**src/rtl/mips_pkg.sv**
```systemverilog
// Shared encodings for the MIPS pipeline: opcodes, ALU operation codes,
// control-bundle bit positions and the canonical nop word.
package mips_pkg;

  localparam logic [5:0] OP_RTYPE = 6'b000000;
  localparam logic [5:0] OP_ADDI  = 6'b001000;
  localparam logic [5:0] OP_ANDI  = 6'b001100;
  localparam logic [5:0] OP_ORI   = 6'b001101;
  localparam logic [5:0] OP_LUI   = 6'b001111;
  localparam logic [5:0] OP_LW    = 6'b100011;
  localparam logic [5:0] OP_SW    = 6'b101011;
  localparam logic [5:0] OP_BEQ   = 6'b000100;
  localparam logic [5:0] OP_BNE   = 6'b000101;
  localparam logic [5:0] OP_J     = 6'b000010;

  localparam logic [5:0] FUNCT_ADD = 6'h20;
  localparam logic [5:0] FUNCT_SUB = 6'h22;
  localparam logic [5:0] FUNCT_AND = 6'h24;
  localparam logic [5:0] FUNCT_OR  = 6'h25;
  localparam logic [5:0] FUNCT_SLT = 6'h2A;

  // ALU_RTYPE tells EX to decode the funct field itself
  typedef enum logic [3:0] {
    ALU_ADD   = 4'd0,
    ALU_SUB   = 4'd1,
    ALU_RTYPE = 4'd2,
    ALU_AND   = 4'd3,
    ALU_OR    = 4'd4,
    ALU_LUI   = 4'd5
  } alu_op_t;

  // Bit positions inside the 10-bit ID/EX control bundle
  localparam int CTRL_REG_WRITE  = 9;
  localparam int CTRL_MEM_TO_REG = 8;
  localparam int CTRL_MEM_READ   = 7;
  localparam int CTRL_MEM_WRITE  = 6;
  localparam int CTRL_ALU_SRC    = 5;
  localparam int CTRL_REG_DST    = 4;

  localparam logic [31:0] NOP_WORD = 32'h0000_0000;

endpackage

```
**src/rtl/id_stage_register_file.sv**
```systemverilog
// 32x32 register file: two combinational read ports with write-through
// bypass from the single write port; $0 is hard-wired to zero.
module register_file
  import mips_pkg::*;
#(
  parameter logic [31:0] SP_INIT = 32'h1001_03FC
) (
  input  logic        clk,
  input  logic        reset,
  input  logic        write_en,
  input  logic [4:0]  write_reg,
  input  logic [31:0] write_data,
  input  logic [4:0]  read_reg1,
  input  logic [4:0]  read_reg2,
  output logic [31:0] read_data1,
  output logic [31:0] read_data2
);

  logic [31:0] regs [32];

  // Storage: reset clears everything except the stack pointer, writes to $0 are dropped
  always_ff @(posedge clk) begin
    if (!reset) begin
      for (int i = 0; i < 32; i++) begin
        regs[i] <= (i == 29) ? SP_INIT : 32'h0;
      end
    end else if (write_en && write_reg != 5'd0) begin
      regs[write_reg] <= write_data;
    end
  end

  // Read ports: $0 forced to zero, same-cycle write data bypassed to the reader
  always_comb begin
    read_data1 = regs[read_reg1];
    read_data2 = regs[read_reg2];
    if (write_en && write_reg != 5'd0 && write_reg == read_reg1) read_data1 = write_data;
    if (write_en && write_reg != 5'd0 && write_reg == read_reg2) read_data2 = write_data;
    if (read_reg1 == 5'd0) read_data1 = 32'h0;
    if (read_reg2 == 5'd0) read_data2 = 32'h0;
  end

endmodule

```
**src/rtl/id_stage.sv**
```systemverilog
// Instruction Decode stage: IF/ID register, register file, main decoder,
// hazard detection, branch/jump resolution and the registered ID/EX bundle.
module id_stage
  import mips_pkg::*;
#(
  parameter logic [31:0] SP_INIT = 32'h1001_03FC
) (
  input  logic        clk,
  input  logic        reset,
  input  logic [31:0] instruction_in,
  input  logic [31:0] pc_plus_4_in,
  input  logic        wb_reg_write_in,
  input  logic [4:0]  wb_write_reg_in,
  input  logic [31:0] wb_write_data_in,
  input  logic        ex_mem_read_in,
  input  logic        ex_reg_write_in,
  input  logic [4:0]  ex_write_reg_in,
  input  logic        mem_mem_read_in,
  input  logic [4:0]  mem_write_reg_in,
  output logic        stall_out,
  output logic        pc_src_out,
  output logic [31:0] pc_branch_out,
  output logic [9:0]  id_ex_ctrl_out,
  output logic [31:0] id_ex_rd1_out,
  output logic [31:0] id_ex_rd2_out,
  output logic [31:0] id_ex_imm_out,
  output logic [4:0]  id_ex_rs_out,
  output logic [4:0]  id_ex_rt_out,
  output logic [4:0]  id_ex_rd_out,
  output logic [31:0] id_ex_pc_plus_4_out
);

  logic [31:0] if_id_instr;
  logic [31:0] if_id_pc;
  logic [5:0]  opcode;
  logic [4:0]  rs;
  logic [4:0]  rt;
  logic [4:0]  rd;
  logic [15:0] imm16;
  logic [31:0] rd1;
  logic [31:0] rd2;
  logic [9:0]  ctrl;
  logic [31:0] imm_ext;
  logic        uses_rs;
  logic        uses_rt;
  logic        is_beq;
  logic        is_bne;
  logic        is_j;
  logic        ex_hit;
  logic        mem_hit;
  logic        take;
  logic [31:0] branch_offset;

  assign opcode = if_id_instr[31:26];
  assign rs     = if_id_instr[25:21];
  assign rt     = if_id_instr[20:16];
  assign rd     = if_id_instr[15:11];
  assign imm16  = if_id_instr[15:0];

  register_file #(.SP_INIT(SP_INIT)) u_register_file (
    .clk        (clk),
    .reset      (reset),
    .write_en   (wb_reg_write_in),
    .write_reg  (wb_write_reg_in),
    .write_data (wb_write_data_in),
    .read_reg1  (rs),
    .read_reg2  (rt),
    .read_data1 (rd1),
    .read_data2 (rd2)
  );

  // Main decoder: control bundle, immediate form and which source registers are really read
  always_comb begin
    ctrl    = '0;
    imm_ext = {{16{imm16[15]}}, imm16};
    uses_rs = 1'b0;
    uses_rt = 1'b0;
    is_beq  = 1'b0;
    is_bne  = 1'b0;
    is_j    = 1'b0;
    case (opcode)
      OP_RTYPE: begin
        if (if_id_instr != NOP_WORD) begin
          ctrl[CTRL_REG_WRITE] = 1'b1;
          ctrl[CTRL_REG_DST]   = 1'b1;
          ctrl[3:0]            = ALU_RTYPE;
          uses_rs              = 1'b1;
          uses_rt              = 1'b1;
        end
      end
      OP_ADDI: begin
        ctrl[CTRL_REG_WRITE] = 1'b1;
        ctrl[CTRL_ALU_SRC]   = 1'b1;
        ctrl[3:0]            = ALU_ADD;
        uses_rs              = 1'b1;
      end
      OP_ANDI, OP_ORI: begin
        ctrl[CTRL_REG_WRITE] = 1'b1;
        ctrl[CTRL_ALU_SRC]   = 1'b1;
        ctrl[3:0]            = (opcode == OP_ANDI) ? ALU_AND : ALU_OR;
        imm_ext              = {16'h0, imm16};
        uses_rs              = 1'b1;
      end
      OP_LUI: begin
        ctrl[CTRL_REG_WRITE] = 1'b1;
        ctrl[CTRL_ALU_SRC]   = 1'b1;
        ctrl[3:0]            = ALU_LUI;
        imm_ext              = {imm16, 16'h0};
      end
      OP_LW: begin
        ctrl[CTRL_REG_WRITE]  = 1'b1;
        ctrl[CTRL_MEM_TO_REG] = 1'b1;
        ctrl[CTRL_MEM_READ]   = 1'b1;
        ctrl[CTRL_ALU_SRC]    = 1'b1;
        ctrl[3:0]             = ALU_ADD;
        uses_rs               = 1'b1;
      end
      OP_SW: begin
        ctrl[CTRL_MEM_WRITE] = 1'b1;
        ctrl[CTRL_ALU_SRC]   = 1'b1;
        ctrl[3:0]            = ALU_ADD;
        uses_rs              = 1'b1;
        uses_rt              = 1'b1;
      end
      OP_BEQ: begin
        is_beq  = 1'b1;
        uses_rs = 1'b1;
        uses_rt = 1'b1;
      end
      OP_BNE: begin
        is_bne  = 1'b1;
        uses_rs = 1'b1;
        uses_rt = 1'b1;
      end
      OP_J: begin
        is_j = 1'b1;
      end
      default: begin
        ctrl = '0;
      end
    endcase
  end

  assign ex_hit  = (ex_write_reg_in != 5'd0) &&
                   ((uses_rs && ex_write_reg_in == rs) || (uses_rt && ex_write_reg_in == rt));
  assign mem_hit = (mem_write_reg_in != 5'd0) &&
                   ((uses_rs && mem_write_reg_in == rs) || (uses_rt && mem_write_reg_in == rt));

  // Branches compare in ID, so they must also wait for ALU results and loads still in flight
  assign stall_out = (ex_mem_read_in && ex_hit) ||
                     ((is_beq || is_bne) && ex_reg_write_in && ex_hit) ||
                     ((is_beq || is_bne) && mem_mem_read_in && mem_hit);

  assign take = !stall_out &&
                ((is_beq && rd1 == rd2) || (is_bne && rd1 != rd2) || is_j);

  assign branch_offset = {{14{imm16[15]}}, imm16, 2'b00};
  assign pc_src_out    = take;
  assign pc_branch_out = is_j ? {if_id_pc[31:28], if_id_instr[25:0], 2'b00}
                              : if_id_pc + branch_offset;

  // IF/ID register: hold on stall, squash the wrong-path slot after a taken branch/jump
  always_ff @(posedge clk) begin
    if (!reset) begin
      if_id_instr <= NOP_WORD;
      if_id_pc    <= 32'h0;
    end else if (stall_out) begin
      if_id_instr <= if_id_instr;
      if_id_pc    <= if_id_pc;
    end else if (take) begin
      if_id_instr <= NOP_WORD;
      if_id_pc    <= 32'h0;
    end else begin
      if_id_instr <= instruction_in;
      if_id_pc    <= pc_plus_4_in;
    end
  end

  // ID/EX register: a stall injects an all-zero bubble, otherwise the decoded bundle moves on
  always_ff @(posedge clk) begin
    if (!reset || stall_out) begin
      id_ex_ctrl_out      <= '0;
      id_ex_rd1_out       <= '0;
      id_ex_rd2_out       <= '0;
      id_ex_imm_out       <= '0;
      id_ex_rs_out        <= '0;
      id_ex_rt_out        <= '0;
      id_ex_rd_out        <= '0;
      id_ex_pc_plus_4_out <= '0;
    end else begin
      id_ex_ctrl_out      <= ctrl;
      id_ex_rd1_out       <= rd1;
      id_ex_rd2_out       <= rd2;
      id_ex_imm_out       <= imm_ext;
      id_ex_rs_out        <= rs;
      id_ex_rt_out        <= rt;
      id_ex_rd_out        <= rd;
      id_ex_pc_plus_4_out <= if_id_pc;
    end
  end

endmodule

```
**config.mk**
```make
export PLATFORM = ihp-sg13g2
export DESIGN_NAME = id_stage
export DESIGN_NICKNAME = d
export VERILOG_FILES = /design/src/rtl/mips_pkg.sv /design/src/rtl/id_stage_register_file.sv /design/src/rtl/id_stage.sv
export SDC_FILE = /design/constraint.sdc
export NUM_CORES = 2
export LEC_CHECK = 0
export BUFFER_PORTS_ARGS = -buffer_cell sg13g2_buf_1
export CORE_ASPECT_RATIO = 1.4
export CORE_MARGIN = 17
export CORE_UTILIZATION = 45
export CTS_CLUSTER_DIAMETER = 60
export DETAILED_ROUTE_END_ITERATION = 7
export GPL_ROUTABILITY_DRIVEN = 1
export PLACE_DENSITY_LB_ADDON = 0.1
export SLEW_MARGIN = 20
export SYNTH_ARGS = -nofsm -noshare
export SYNTH_HDL_FRONTEND = slang
export SYNTH_HIERARCHICAL = 1
export SYNTH_SLANG_ARGS = --single-unit
```
**constraint.sdc**
```tcl
create_clock -name clk -period 5.75 [get_ports clk]
set_input_delay 0 -clock clk [delete_from_list [all_inputs] [get_ports clk]]
set_output_delay 0 -clock clk [all_outputs]
set_load 0.02 [all_outputs]
```
**ihp-sg13g2_excerpts/config.mk**
```make
# From ihp-sg13g2/config.mk (excerpt)
# A value set with ?= is a default, which the design's own settings replace.
export DONT_USE_CELLS += \
sg13g2_lgcp_1 \
sg13g2_sighold \
sg13g2_slgcp_1 \
sg13g2_dfrbp_2
export MIN_ROUTING_LAYER    ?= Metal2
export MAX_ROUTING_LAYER    ?= Metal5
```
**ihp-sg13g2_excerpts/tech.lef**
```lef
# From ihp-sg13g2/lef/sg13g2_tech.lef (excerpt)
LAYER Metal1
  TYPE ROUTING ;
  DIRECTION HORIZONTAL ;
  PITCH 0.42 ;
  WIDTH 0.16 ;
END Metal1
LAYER Metal2
  TYPE ROUTING ;
  DIRECTION VERTICAL ;
  PITCH 0.48 ;
  WIDTH 0.20 ;
END Metal2
LAYER Metal3
  TYPE ROUTING ;
  DIRECTION HORIZONTAL ;
  PITCH 0.42 ;
  WIDTH 0.20 ;
END Metal3
LAYER Metal4
  TYPE ROUTING ;
  DIRECTION VERTICAL ;
  PITCH 0.48 ;
  WIDTH 0.20 ;
END Metal4
LAYER Metal5
  TYPE ROUTING ;
  DIRECTION HORIZONTAL ;
  PITCH 0.42 ;
  WIDTH 0.20 ;
END Metal5
# From ihp-sg13g2/lef/sg13g2_stdcell.lef (excerpt)
SITE CoreSite
  CLASS CORE ;
  SIZE 0.48 BY 3.78 ;
END CoreSite
```
**ihp-sg13g2_excerpts/setRC.tcl**
```tcl
# From ihp-sg13g2/setRC.tcl (excerpt)
# kohm/um and pF/um, for estimates until the routed wires are extracted.
set_layer_rc -layer Metal2 -resistance 2.53519E-03 -capacitance 1.69121E-04
set_layer_rc -layer Metal3 -resistance 1.54329E-03 -capacitance 1.82832E-04
set_layer_rc -layer Metal4 -resistance 6.31424E-04 -capacitance 1.66454E-04
set_layer_rc -layer Metal5 -resistance 6.84051E-04 -capacitance 8.57431E-05
set_wire_rc -signal -resistance 2.07259E-03 -capacitance 1.73072E-04
set_wire_rc -clock -resistance 2.48603E-03 -capacitance 1.44812E-04
```
**ihp-sg13g2_excerpts/cells.lib**
```liberty
/* Parts of the Liberty data used for synthesis and timing (excerpt, values as in the source).
   Cells: for some kinds of gate, the type with the most total area after synthesis. Some cells of
   the worst setup path after synthesis are included. Some of that path's arcs have their delay
   table, in full. The other tables are samples, cut to their first index points. Other cells,
   attributes and tables are omitted. */
/* ihp-sg13g2/lib/sg13g2_stdcell_typ_1p20V_25C.lib */
library (sg13g2_stdcell_typ_1p20V_25C) {
  delay_model : table_lookup;
  capacitive_load_unit (1,pf);
  leakage_power_unit : "1pW";
  time_unit : "1ns";
  voltage_unit : "1V";
  input_threshold_pct_fall : 50;
  input_threshold_pct_rise : 50;
  nom_temperature : 25;
  nom_voltage : 1.2;
  output_threshold_pct_fall : 50;
  output_threshold_pct_rise : 50;
  slew_lower_threshold_pct_fall : 20;
  slew_lower_threshold_pct_rise : 20;
  slew_upper_threshold_pct_fall : 80;
  slew_upper_threshold_pct_rise : 80;
  operating_conditions (sg13g2_stdcell_typ_1p20V_25C) {
    process : 1;
    temperature : 25;
    voltage : 1.2;
  }
  power_lut_template (POWER_7x7ds1) {
    variable_1 : input_transition_time;
    variable_2 : total_output_net_capacitance;
  }
  lu_table_template (TIMING_DELAY_7x7ds1) {
    variable_1 : input_net_transition;
    variable_2 : total_output_net_capacitance;
  }
  power_lut_template (passive_POWER_7x1ds1) {
    variable_1 : input_transition_time;
  }
  cell (sg13g2_a21oi_1) {
    area : 9.072;
    pin (Y) {
      direction : "output";
      function : "!((A1*A2)+B1)";
      timing () {
        related_pin : "A1";
        timing_sense : negative_unate;
        timing_type : combinational;
        cell_fall (TIMING_DELAY_7x7ds1) {
          index_1 ("0.0186, 0.0966, 0.174, 0.3294, 0.6408, 1.263, 2.5074");
          index_2 ("0.001, 0.0234, 0.039, 0.0648, 0.108, 0.18, 0.3");
          values ( \
            "0.0394872, 0.134277, 0.198303, 0.303911, 0.480465, 0.77393, 1.26324", \
            "0.0686326, 0.176287, 0.240891, 0.346468, 0.522885, 0.816986, 1.30587", \
            "0.0868663, 0.213236, 0.281434, 0.38842, 0.564757, 0.85844, 1.34795", \
            "0.112125, 0.271752, 0.351187, 0.467424, 0.647851, 0.941855, 1.43065", \
            "0.147382, 0.359059, 0.459309, 0.598676, 0.801644, 1.10879, 1.59943", \
            "0.194549, 0.483526, 0.615471, 0.796653, 1.04631, 1.40214, 1.92879", \
            "0.256659, 0.649864, 0.832757, 1.07519, 1.40579, 1.85542, 2.48437" \
          );
        }
      }
    }
    pin (A1) {
      direction : "input";
      capacitance : 0.00301392;
      rise_capacitance : 0.00298592;
      fall_capacitance : 0.00304192;
    }
    pin (A2) {
      direction : "input";
      capacitance : 0.00304949;
      rise_capacitance : 0.00309582;
      fall_capacitance : 0.00300316;
    }
    pin (B1) {
      direction : "input";
      capacitance : 0.00287829;
      rise_capacitance : 0.0029488;
      fall_capacitance : 0.00280779;
    }
  }
  cell (sg13g2_dfrbpq_1) {
    area : 48.9888;
    cell_leakage_power : 510.516;
    pin (Q) {
      direction : "output";
      function : "IQ";
    }
    pin (CLK) {
      direction : "input";
      capacitance : 0.00276968;
      rise_capacitance : 0.00296935;
      fall_capacitance : 0.00253673;
      internal_power () {
        rise_power (passive_POWER_7x1ds1) {
          index_1 ("0.0186, 0.0966");
          values ( \
            "0.0110468, 0.0106605" \
          );
        }
      }
    }
    pin (D) {
      direction : "input";
      capacitance : 0.00141962;
      rise_capacitance : 0.00140953;
      fall_capacitance : 0.00142972;
    }
    pin (RESET_B) {
      direction : "input";
      capacitance : 0.00508666;
      rise_capacitance : 0.00509659;
      fall_capacitance : 0.00507838;
    }
    ff (IQ,IQN) {
      clear : "RESET_B'";
      clocked_on : "CLK";
      next_state : "D";
    }
  }
  cell (sg13g2_mux2_1) {
    area : 18.144;
    pin (X) {
      direction : "output";
      function : "(!S*A0)+(S*A1)";
      timing () {
        related_pin : "A1";
        timing_sense : positive_unate;
        timing_type : combinational;
        cell_fall (TIMING_DELAY_7x7ds1) {
          index_1 ("0.0186, 0.0966, 0.174, 0.3294, 0.6408, 1.263, 2.5074");
          index_2 ("0.001, 0.0234, 0.039, 0.0648, 0.108, 0.18, 0.3");
          values ( \
            "0.0969935, 0.171768, 0.209285, 0.267736, 0.364094, 0.52397, 0.790293", \
            "0.128675, 0.204437, 0.242149, 0.300674, 0.397011, 0.557194, 0.823168", \
            "0.152699, 0.230586, 0.268573, 0.327502, 0.423945, 0.58401, 0.850178", \
            "0.188545, 0.271794, 0.310339, 0.370033, 0.467021, 0.627078, 0.893433", \
            "0.239042, 0.332715, 0.372456, 0.432614, 0.529993, 0.690466, 0.957403", \
            "0.306832, 0.41617, 0.459313, 0.521213, 0.618894, 0.779639, 1.04617", \
            "0.400154, 0.532625, 0.581955, 0.649399, 0.748703, 0.910653, 1.17651" \
          );
        }
      }
    }
    pin (A0) {
      direction : "input";
      capacitance : 0.00278055;
      rise_capacitance : 0.00282301;
      fall_capacitance : 0.00273808;
    }
    pin (A1) {
      direction : "input";
      capacitance : 0.00288461;
      rise_capacitance : 0.0029269;
      fall_capacitance : 0.00284232;
    }
    pin (S) {
      direction : "input";
      capacitance : 0.00505031;
      rise_capacitance : 0.00509659;
      fall_capacitance : 0.00500403;
    }
  }
  cell (sg13g2_mux4_1) {
    area : 38.1024;
    cell_leakage_power : 464.975;
    pin (X) {
      direction : "output";
      function : "(A0*(!S0*!S1))+(A1*(S0*!S1))+(A2*(!S0*S1))+(A3*(S0*S1))";
      internal_power () {
        related_pin : "S1";
        rise_power (POWER_7x7ds1) {
          index_1 ("0.0186, 0.0966");
          index_2 ("0.001, 0.0234, 0.039");
          values ( \
            "0.00743647, 0.00773567, 0.00778137", \
            "0.00772987, 0.00809227, 0.00811607" \
          );
        }
      }
    }
    pin (A0) {
      direction : "input";
      capacitance : 0.0027824;
      rise_capacitance : 0.00282588;
      fall_capacitance : 0.00273892;
    }
    pin (A1) {
      direction : "input";
      capacitance : 0.00275974;
      rise_capacitance : 0.00280055;
      fall_capacitance : 0.00271894;
    }
    pin (A2) {
      direction : "input";
      capacitance : 0.00278105;
      rise_capacitance : 0.0028228;
      fall_capacitance : 0.0027393;
    }
    pin (A3) {
      direction : "input";
      capacitance : 0.00284281;
      rise_capacitance : 0.00288339;
      fall_capacitance : 0.00280222;
    }
    pin (S0) {
      direction : "input";
      capacitance : 0.00824878;
      rise_capacitance : 0.00983066;
      fall_capacitance : 0.0066669;
    }
    pin (S1) {
      direction : "input";
      capacitance : 0.00501805;
      rise_capacitance : 0.0050733;
      fall_capacitance : 0.0049628;
    }
  }
  cell (sg13g2_nand2_1) {
    area : 7.2576;
    cell_leakage_power : 81.2456;
    pin (Y) {
      direction : "output";
      function : "!(A*B)";
    }
    pin (A) {
      direction : "input";
      capacitance : 0.00288593;
      rise_capacitance : 0.00292764;
      fall_capacitance : 0.00284422;
    }
    pin (B) {
      direction : "input";
      capacitance : 0.00297812;
      rise_capacitance : 0.00309603;
      fall_capacitance : 0.0028602;
    }
  }
  cell (sg13g2_nor2b_1) {
    area : 9.072;
    pin (Y) {
      direction : "output";
      function : "!(A+!B_N)";
      timing () {
        related_pin : "B_N";
        timing_sense : positive_unate;
        timing_type : combinational;
        cell_rise (TIMING_DELAY_7x7ds1) {
          index_1 ("0.0186, 0.0966, 0.174, 0.3294, 0.6408, 1.263, 2.5074");
          index_2 ("0.001, 0.0234, 0.039, 0.0648, 0.108, 0.18, 0.3");
          values ( \
            "0.0718906, 0.203199, 0.292994, 0.441362, 0.689935, 1.10338, 1.79305", \
            "0.105429, 0.236985, 0.327056, 0.475574, 0.724119, 1.13847, 1.82787", \
            "0.126989, 0.258726, 0.348764, 0.49739, 0.746092, 1.15988, 1.85035", \
            "0.15766, 0.290193, 0.380441, 0.529099, 0.777586, 1.19165, 1.88131", \
            "0.199678, 0.335331, 0.425212, 0.574097, 0.822785, 1.23694, 1.92687", \
            "0.257633, 0.399417, 0.489182, 0.638048, 0.887326, 1.3009, 1.99071", \
            "0.33249, 0.488753, 0.578974, 0.728364, 0.977157, 1.39116, 2.08124" \
          );
        }
      }
    }
    pin (A) {
      direction : "input";
      capacitance : 0.00292348;
      rise_capacitance : 0.00299738;
      fall_capacitance : 0.00284958;
    }
    pin (B_N) {
      direction : "input";
      capacitance : 0.00226593;
      rise_capacitance : 0.00229613;
      fall_capacitance : 0.00223574;
    }
  }
  cell (sg13g2_o21ai_1) {
    area : 9.072;
    cell_leakage_power : 126.64;
    pin (Y) {
      direction : "output";
      function : "!((A1+A2)*B1)";
    }
    pin (A1) {
      direction : "input";
      capacitance : 0.00337155;
      rise_capacitance : 0.00346418;
      fall_capacitance : 0.00327892;
    }
    pin (A2) {
      direction : "input";
      capacitance : 0.0033406;
      rise_capacitance : 0.00352754;
      fall_capacitance : 0.00315366;
    }
    pin (B1) {
      direction : "input";
      capacitance : 0.00320963;
      rise_capacitance : 0.00329962;
      fall_capacitance : 0.00311964;
    }
  }
}
```
Word level (Yosys, flattened, before mapping)
Memories as Yosys holds them, arrays and structs flattened. A register that Yosys moved wholly into a read port is not among the register bits.
Cells that the tools add are included.

word-level totals
  flip-flop bits (word level) = 217
  latch bits = 0
  memory bits (writable) = 1024
  bits in read-only memories = 0
  input bits = 117
  output and inout port bits = 187
  memories kept = 1

memories
  name                  words  bits a word  rd ports  clocked after memory_dff  write ports  line                          text
  u_register_file.regs  32     32           2         2                         32           id_stage_register_file.sv:19  logic [31:0] regs [32];

operators by class
  add/sub/neg operators = 1
  multipliers = 0
  div/mod/pow operators = 0
  order comparisons = 0
  equal/unequal tests = 17
  shift operators = 0
  muxes and demuxes = 32
  bitwise logic cells = 1
  reductions and logical operators = 41

operators with widths
  cell                count
  $mux 32             8
  $pmux 32 s2         1
  $add 32x32->32      1
  $eq 32x32->1        1
  $ne 32x32->1        1
  $reduce_bool 32->1  1
  $reduce_or 32->1    1
  $eq 5x5->1          6
  $mux 5              6
  $eq 6x4->1 const B  4
  $logic_and 1x1->1   17
  $reduce_bool 5->1   3
  $eq 6x3->1 const B  2
  $eq 6x6->1 const B  2
  $pmux 4 s3          1
  $mux 1              11
  $logic_not 5->1     2
  $logic_or 1x1->1    8
  $reduce_or 7->1     1
  $eq 6x2->1 const B  1
  $logic_not 6->1     1
  $pmux 1 s2          3
  $reduce_or 6->1     1
  $reduce_or 5->1     1
  other kinds (6)     8

Depth between registers and ports, before layout
  depth after elaboration = 14
  mapped depth = 20

Modules after synthesis
Netlist, hierarchy kept.

by module, submodules not included
  module         times used  cells each  area an instance (um^2)
  register_file  1           6302        110554.9
  id_stage       1           1055        18854.3

Worst setup path after synthesis
Ideal clock, no wire load.

  path type = register -> register
  start = reg if_id_instr[18]
  end = reg if_id_instr[30]
  library setup time = 0.118 ns
  arrival time = 2.168 ns
  data required time = 5.632 ns
  setup slack = 3.464 ns
  cell stages (with the launch flop) = 17
  period minus slack after synthesis = 2.286 ns
  path through = dfrbpq_1 > buf_8 > buf_8 > buf_4 > mux4_1 > mux2_1 > a221oi_1 > a21oi_1 > xnor2_1 > nand4_1 > nor4_1 > a21oi_1 > o21ai_1 > nor2b_1 > buf_4 > buf_4 > and3_1

between the ends
  elaborated cells on any way between the ends = 33

RTL lines
  what                                                 line                          text
  start, declared                                      id_stage.sv:33                logic [31:0] if_id_instr;
  start signal, assigned                               id_stage.sv:168               if_id_instr <= if_id_instr;
  start signal, assigned                               id_stage.sv:174               if_id_instr <= instruction_in;
  $eq 5x5->1                                           id_stage_register_file.sv:37  if (write_en && write_reg != 5'd0 && write_reg == read_reg2) read_data2 = write_data;
  $logic_and 1x1->1                                    id_stage_register_file.sv:37
  $mux 32                                              id_stage_register_file.sv:37
  $mux 32 *                                            id_stage_register_file.sv:39  if (read_reg2 == 5'd0) read_data2 = 32'h0;
  named net rd2[5]                                     id_stage.sv:41                logic [31:0] rd2;
  $eq 32x32->1 / $ne 32x32->1 (equally long branches)  id_stage.sv:155               ((is_beq && rd1 == rd2) || (is_bne && rd1 != rd2) || is_j);
  $logic_and 1x1->1                                    id_stage.sv:155
  $logic_or 1x1->1 * (2 in a row)                      id_stage.sv:155
  $logic_and 1x1->1 *                                  id_stage.sv:154               assign take = !stall_out &&
  $mux 32 *                                            id_stage.sv:170               end else if (take) begin

The timed path passes the listed nets; every way through them passes the cells marked *.
A chain may end at the register's enable or synchronous reset.

Worst setup path in the final report
  start = reg if_id_instr[16]
  end = reg if_id_instr[22]

The elaborated chain is that of the path after synthesis.

The excerpt's cells in the synthesized netlist
instances and area
  cell              count  area of all instances (um^2)
  dfrbpq_1          1207   59129.5
  mux4_1            396    15088.6
  nand2_1           2044   14834.5
  o21ai_1           1114   10106.2
  mux2_1            206    3737.7
  a21oi_1           71     644.1
  nor2b_1           34     308.4
  other types (33)  2285   25560.2
  total             7357   129409.2

Worst setup path after synthesis, arc by arc
Ideal clock, no wire load.

start of the path
  path type = register -> register
  launch clock arrival = 0.0000 ns

arcs
  cell      arc       transitions   input transition (ns)  load capacitance (pF)  cell delay (ns)  arrival at the output (ns)
  dfrbpq_1  CLK to Q  rise to rise  0.0000                 0.0110                 0.1764           0.1764
  buf_8     A to X    rise to rise  0.0555                 0.0507                 0.0934           0.2698
  buf_8     A to X    rise to rise  0.0398                 0.0270                 0.0764           0.3462
  buf_4     A to X    rise to rise  0.0279                 0.0983                 0.1549           0.5010
  mux4_1    S0 to X   rise to fall  0.1117                 0.0028                 0.2460           0.7470
  mux2_1    A1 to X   fall to fall  0.0385                 0.0030                 0.1116           0.8586
  a221oi_1  A2 to Y   fall to rise  0.0355                 0.0031                 0.1439           1.0026
  a21oi_1   A2 to Y   rise to fall  0.1087                 0.0076                 0.1065           1.1090
  xnor2_1   B to Y    fall to rise  0.0722                 0.0031                 0.0797           1.1887
  nand4_1   D to Y    rise to fall  0.0680                 0.0030                 0.1155           1.3042
  nor4_1    B to Y    fall to rise  0.0788                 0.0061                 0.1913           1.4955
  a21oi_1   A1 to Y   rise to fall  0.1678                 0.0032                 0.0974           1.5929
  o21ai_1   A2 to Y   fall to rise  0.0649                 0.0053                 0.1069           1.6998
  nor2b_1   B_N to Y  rise to rise  0.0942                 0.0039                 0.1212           1.8210
  buf_4     A to X    rise to rise  0.0521                 0.0359                 0.1174           1.9384
  buf_4     A to X    rise to rise  0.0532                 0.0312                 0.1142           2.0526
  and3_1    C to X    rise to rise  0.0489                 0.0014                 0.1156           2.1682

end of the path
  arrival time = 2.1682 ns
  data required time = 5.6323 ns
  setup slack = 3.4640 ns

==> results.sh <==
export IMPL_pin_count=304
export IMPL_vias=62563
export IMPL_crit_path_max_incr_delay_ps=760
export IMPL_fillers=16040
export IMPL_final_nets=9522
export IMPL_hold_class="in2reg"
export IMPL_clock_sinks=1207
export IMPL_antenna_found_initial=19
export IMPL_max_slew_margin_pct=63.2
export IMPL_violations="fanout limit"
export IMPL_worstSetupPathType="reg2reg"
export IMPL_ctsRootBufferMaster="buf_16"
export IMPL_top_usage_layer="Metal2"
export IMPL_setup_violations=0
export IMPL_status="complete, but fails checks"
export IMPL_maxSlewViolCount=0
export IMPL_synth_largest_area_cell="dfrbpq_1"
export IMPL_die_y_um=669
export IMPL_initial_utilization_pct=45.3
export IMPL_grt_total_usage_pct=14.8
export IMPL_fin_tns_setup_ps=0
export IMPL_final_area_sq_mm=0.149
export IMPL_clk_path_buf_depth=4
export IMPL_cts_tree="built"
export IMPL_post_route_period_util_pct=85.9
export IMPL_overflow=0
export IMPL_cts_setup_buffers=0
export IMPL_cts_made_buffers=214
export IMPL_grt_util_metal2_pct=36.8
export IMPL_synth_top_area_share_pct=45.7
export IMPL_wl_um=384000
export IMPL_yosys_top_cells_area="dfrbpq_1 46%, mux4_1 12%, nand2_1 11%"
export IMPL_num_rows=167
export IMPL_finalPower_mw=22.3
export IMPL_gp_congestion=0.524
export IMPL_die_area_sq_mm=0.326
export IMPL_drv_cap=0
export IMPL_ys_warn_count=4
export IMPL_grt_max_degree=17
export IMPL_timing_critical_path_required_ps=6070
export IMPL_ys_types=40
export IMPL_irDropWorstVdd_v=0.00751
export IMPL_post_dp_cell_area_sq_mm=0.136
export IMPL_cp_max_fo=8
export IMPL_rsz0062_at_grt="no"
export IMPL_crit_chain="buf_1, nor2b_1, buf_2, buf_2, buf_1, a221oi_1, nor4_1, nor3_1, a22oi_1, xnor2_1, nand4_1, nor4_1, buf_1, a21oi_1, o21ai_1, nor2b_1, buf_2, buf_1, a22oi_1, nor2_1"
export IMPL_htree_levels=5
export IMPL_power_leakage_nw=9280
export IMPL_drv_fanout=1
export IMPL_slowest_stage="nor2b_1"
export IMPL_grt_pass1_vias=58755
export IMPL_fin_crit_ps=4940
export IMPL_gr_usage_metal4_pct=1.09
export IMPL_seq_area_frac_synth_pct=45.7
export IMPL_drive_above_1_share_pct=4.19
export IMPL_fmax_mhz=202
export IMPL_drt_initial_drc_count=5668
export IMPL_ctsResizeCount=0
export IMPL_grt_pass1_wl_um=530000
export IMPL_routed_via_density=6.61
export IMPL_final_antenna_net_count=0
export IMPL_netlist_instances=7357
export IMPL_finClkSkew_ps=20.8
export IMPL_dpl_hpwl_um=305000
export IMPL_avgSynthCellArea_sq_um=17.6
export IMPL_crit_top_cell="buf_1"
export IMPL_num_tap_cells=0
export IMPL_metal3_usage_pct=22.5
export IMPL_power_density_mw_per_mm2=150
export IMPL_mostFrequentLayoutCells="2044 x nand2_1, 1276 x buf_1, 1207 x dfrbpq_1, 1207 x tiehi, 1114 x o21ai_1"
export IMPL_port_buffers=302
export IMPL_fp_dieW_um=487
export IMPL_hold_viol=0
export IMPL_post_route_drc_count=0
export IMPL_worst_pin_slew_ps=923
export IMPL_core_area_sq_mm=0.286
export IMPL_synth_seq_cells=1207
export IMPL_clk_latency_ps=460
export IMPL_dr_pass1_iters=5
export IMPL_cts_reportedPaths_clkPinSlew_ps=30
export IMPL_syn2layout_area_growth_pct=15.3
export IMPL_startpoint_type="flip-flop"
export IMPL_syn_cell_area_sq_mm=0.129
export IMPL_wire_per_inst_um=40.6
export IMPL_final_common_cell="nand2_1"
export IMPL_worstPathArrival_ps=5260
export IMPL_cp_end_kind="flip-flop"
## final timing paths
path         slack (ps)                           endpoint  cells after the start                         start
max                 810       if_id_instr[22]$_SDFFE_PN0N_                     20  if_id_instr[16]$_SDFFE_PN0N_
min                 120          if_id_pc[15]$_SDFFE_PN0N_                      4              pc_plus_4_in[15]
max reg2reg         810       if_id_instr[22]$_SDFFE_PN0N_                     20  if_id_instr[16]$_SDFFE_PN0N_
min reg2reg         290  id_ex_pc_plus_4_out[0]$_SDFF_PP0_                      1      if_id_pc[0]$_SDFFE_PN0N_
## cell type report
class                           instances  area (sq um)  share of cell area [%]
Antenna cell                           12          65.3                  0.0438
Sequential cell                      1207         59100                    39.6
Timing Repair Buffer                 1454         11800                    7.93
Inverter                               91           497                   0.333
Tie cell                             1208          8770                    5.88
Multi-Input combinational cell       5229         58300                    39.1
Clock buffer                          231         10300                    6.94
Clock inverter                         34           236                   0.158
## cell families after synthesis
group | after synthesis | synth area share [%]
XOR/XNOR | 102 | 1.14
flip-flops | 1207 | 45.7
other | 3 | 0.0168
AO/OA/AOI/OAI | 1421 | 10.5
buffers and inverters | 918 | 9.24
AND/OR/NAND/NOR | 3104 | 18.9
multiplexers | 602 | 14.5
## stage by stage
| step | hold WS, ps | util (%) | setup slack (ps) | instances |
|---|---|---|---|---|
| finish | 122 | 52.2 | 809 | 9466 |
| global route | 2.26 | 52.2 | 607 | 9459 |
| global placement | 192 | 47.8 | 910 | 9061 |
| CTS | 2.28 | 52.1 | 924 | 9447 |
| detailed placement | 182 | 47.8 | 957 | 9061 |
| floorplan | 90.5 | - | 3460 | 8562 |
## power breakdown
group | switching (mW) | internal (mW)
sequential | 0.0791 | 11.5
combinational | 1.17 | 0.805
clock | 2.90 | 5.80
## synth_stat cells
cell	number
o21ai_1	1114
a21oi_1	71
mux4_1	396
a21o_1	7
inv_1	90
or3_1	8
nor3_1	82
nand2_2	86
nor2b_2	3
buf_4	133
and4_1	8
a21o_2	1
nand4_1	43
nor4_2	1
nand2_1	2044
and3_1	7
nand3_1	160
tiehi	2
nor2b_1	34
buf_2	165
and2_1	140
inv_2	1
xor2_1	23
tielo	1
or2_1	20
xnor2_1	79
nand2b_1	103
buf_16	9
a221oi_1	56
nand3b_1	7
nor4_1	50
buf_8	236
or4_1	7
nor2_1	292
a22oi_1	172
nor2_2	7
nor3_2	2
mux2_1	206
dfrbpq_1	1207
buf_1	284
## layer usage
metal	routed length [um]	vias up
Metal5	1030	-
Metal4	29400	86
Metal3	164000	2947
Metal2	190000	29945
Metal1	-	29585
## worst max-delay path, delay by kind of cell (launching register included)
| kind | cells | cell delay [ps] |
|---|---|---|
| xor+xnor | 1 | 280 |
| compound gates | 5 | 650 |
| buf+inv | 7 | 1540 |
| simple gates | 7 | 1990 |
| flops | 1 | 340 |
## registers in the layout, indices dropped and copies added, names as in the netlist, 8 cells and up
name                  cells
if_id_instr              32
id_ex_ctrl_out            8
id_ex_rd2_out            32
if_id_pc                 32
u_register_file/regs    992
id_ex_pc_plus_4_out      32
id_ex_imm_out            32
id_ex_rd1_out            32
## what timing repair did
action | in CTS | in global routing
endpoints found under the setup margin | 0 | 0
hold buffers | 121 | 7
hold endpoints to repair | 457 | 7
Power figures use the tool's default switching activity.
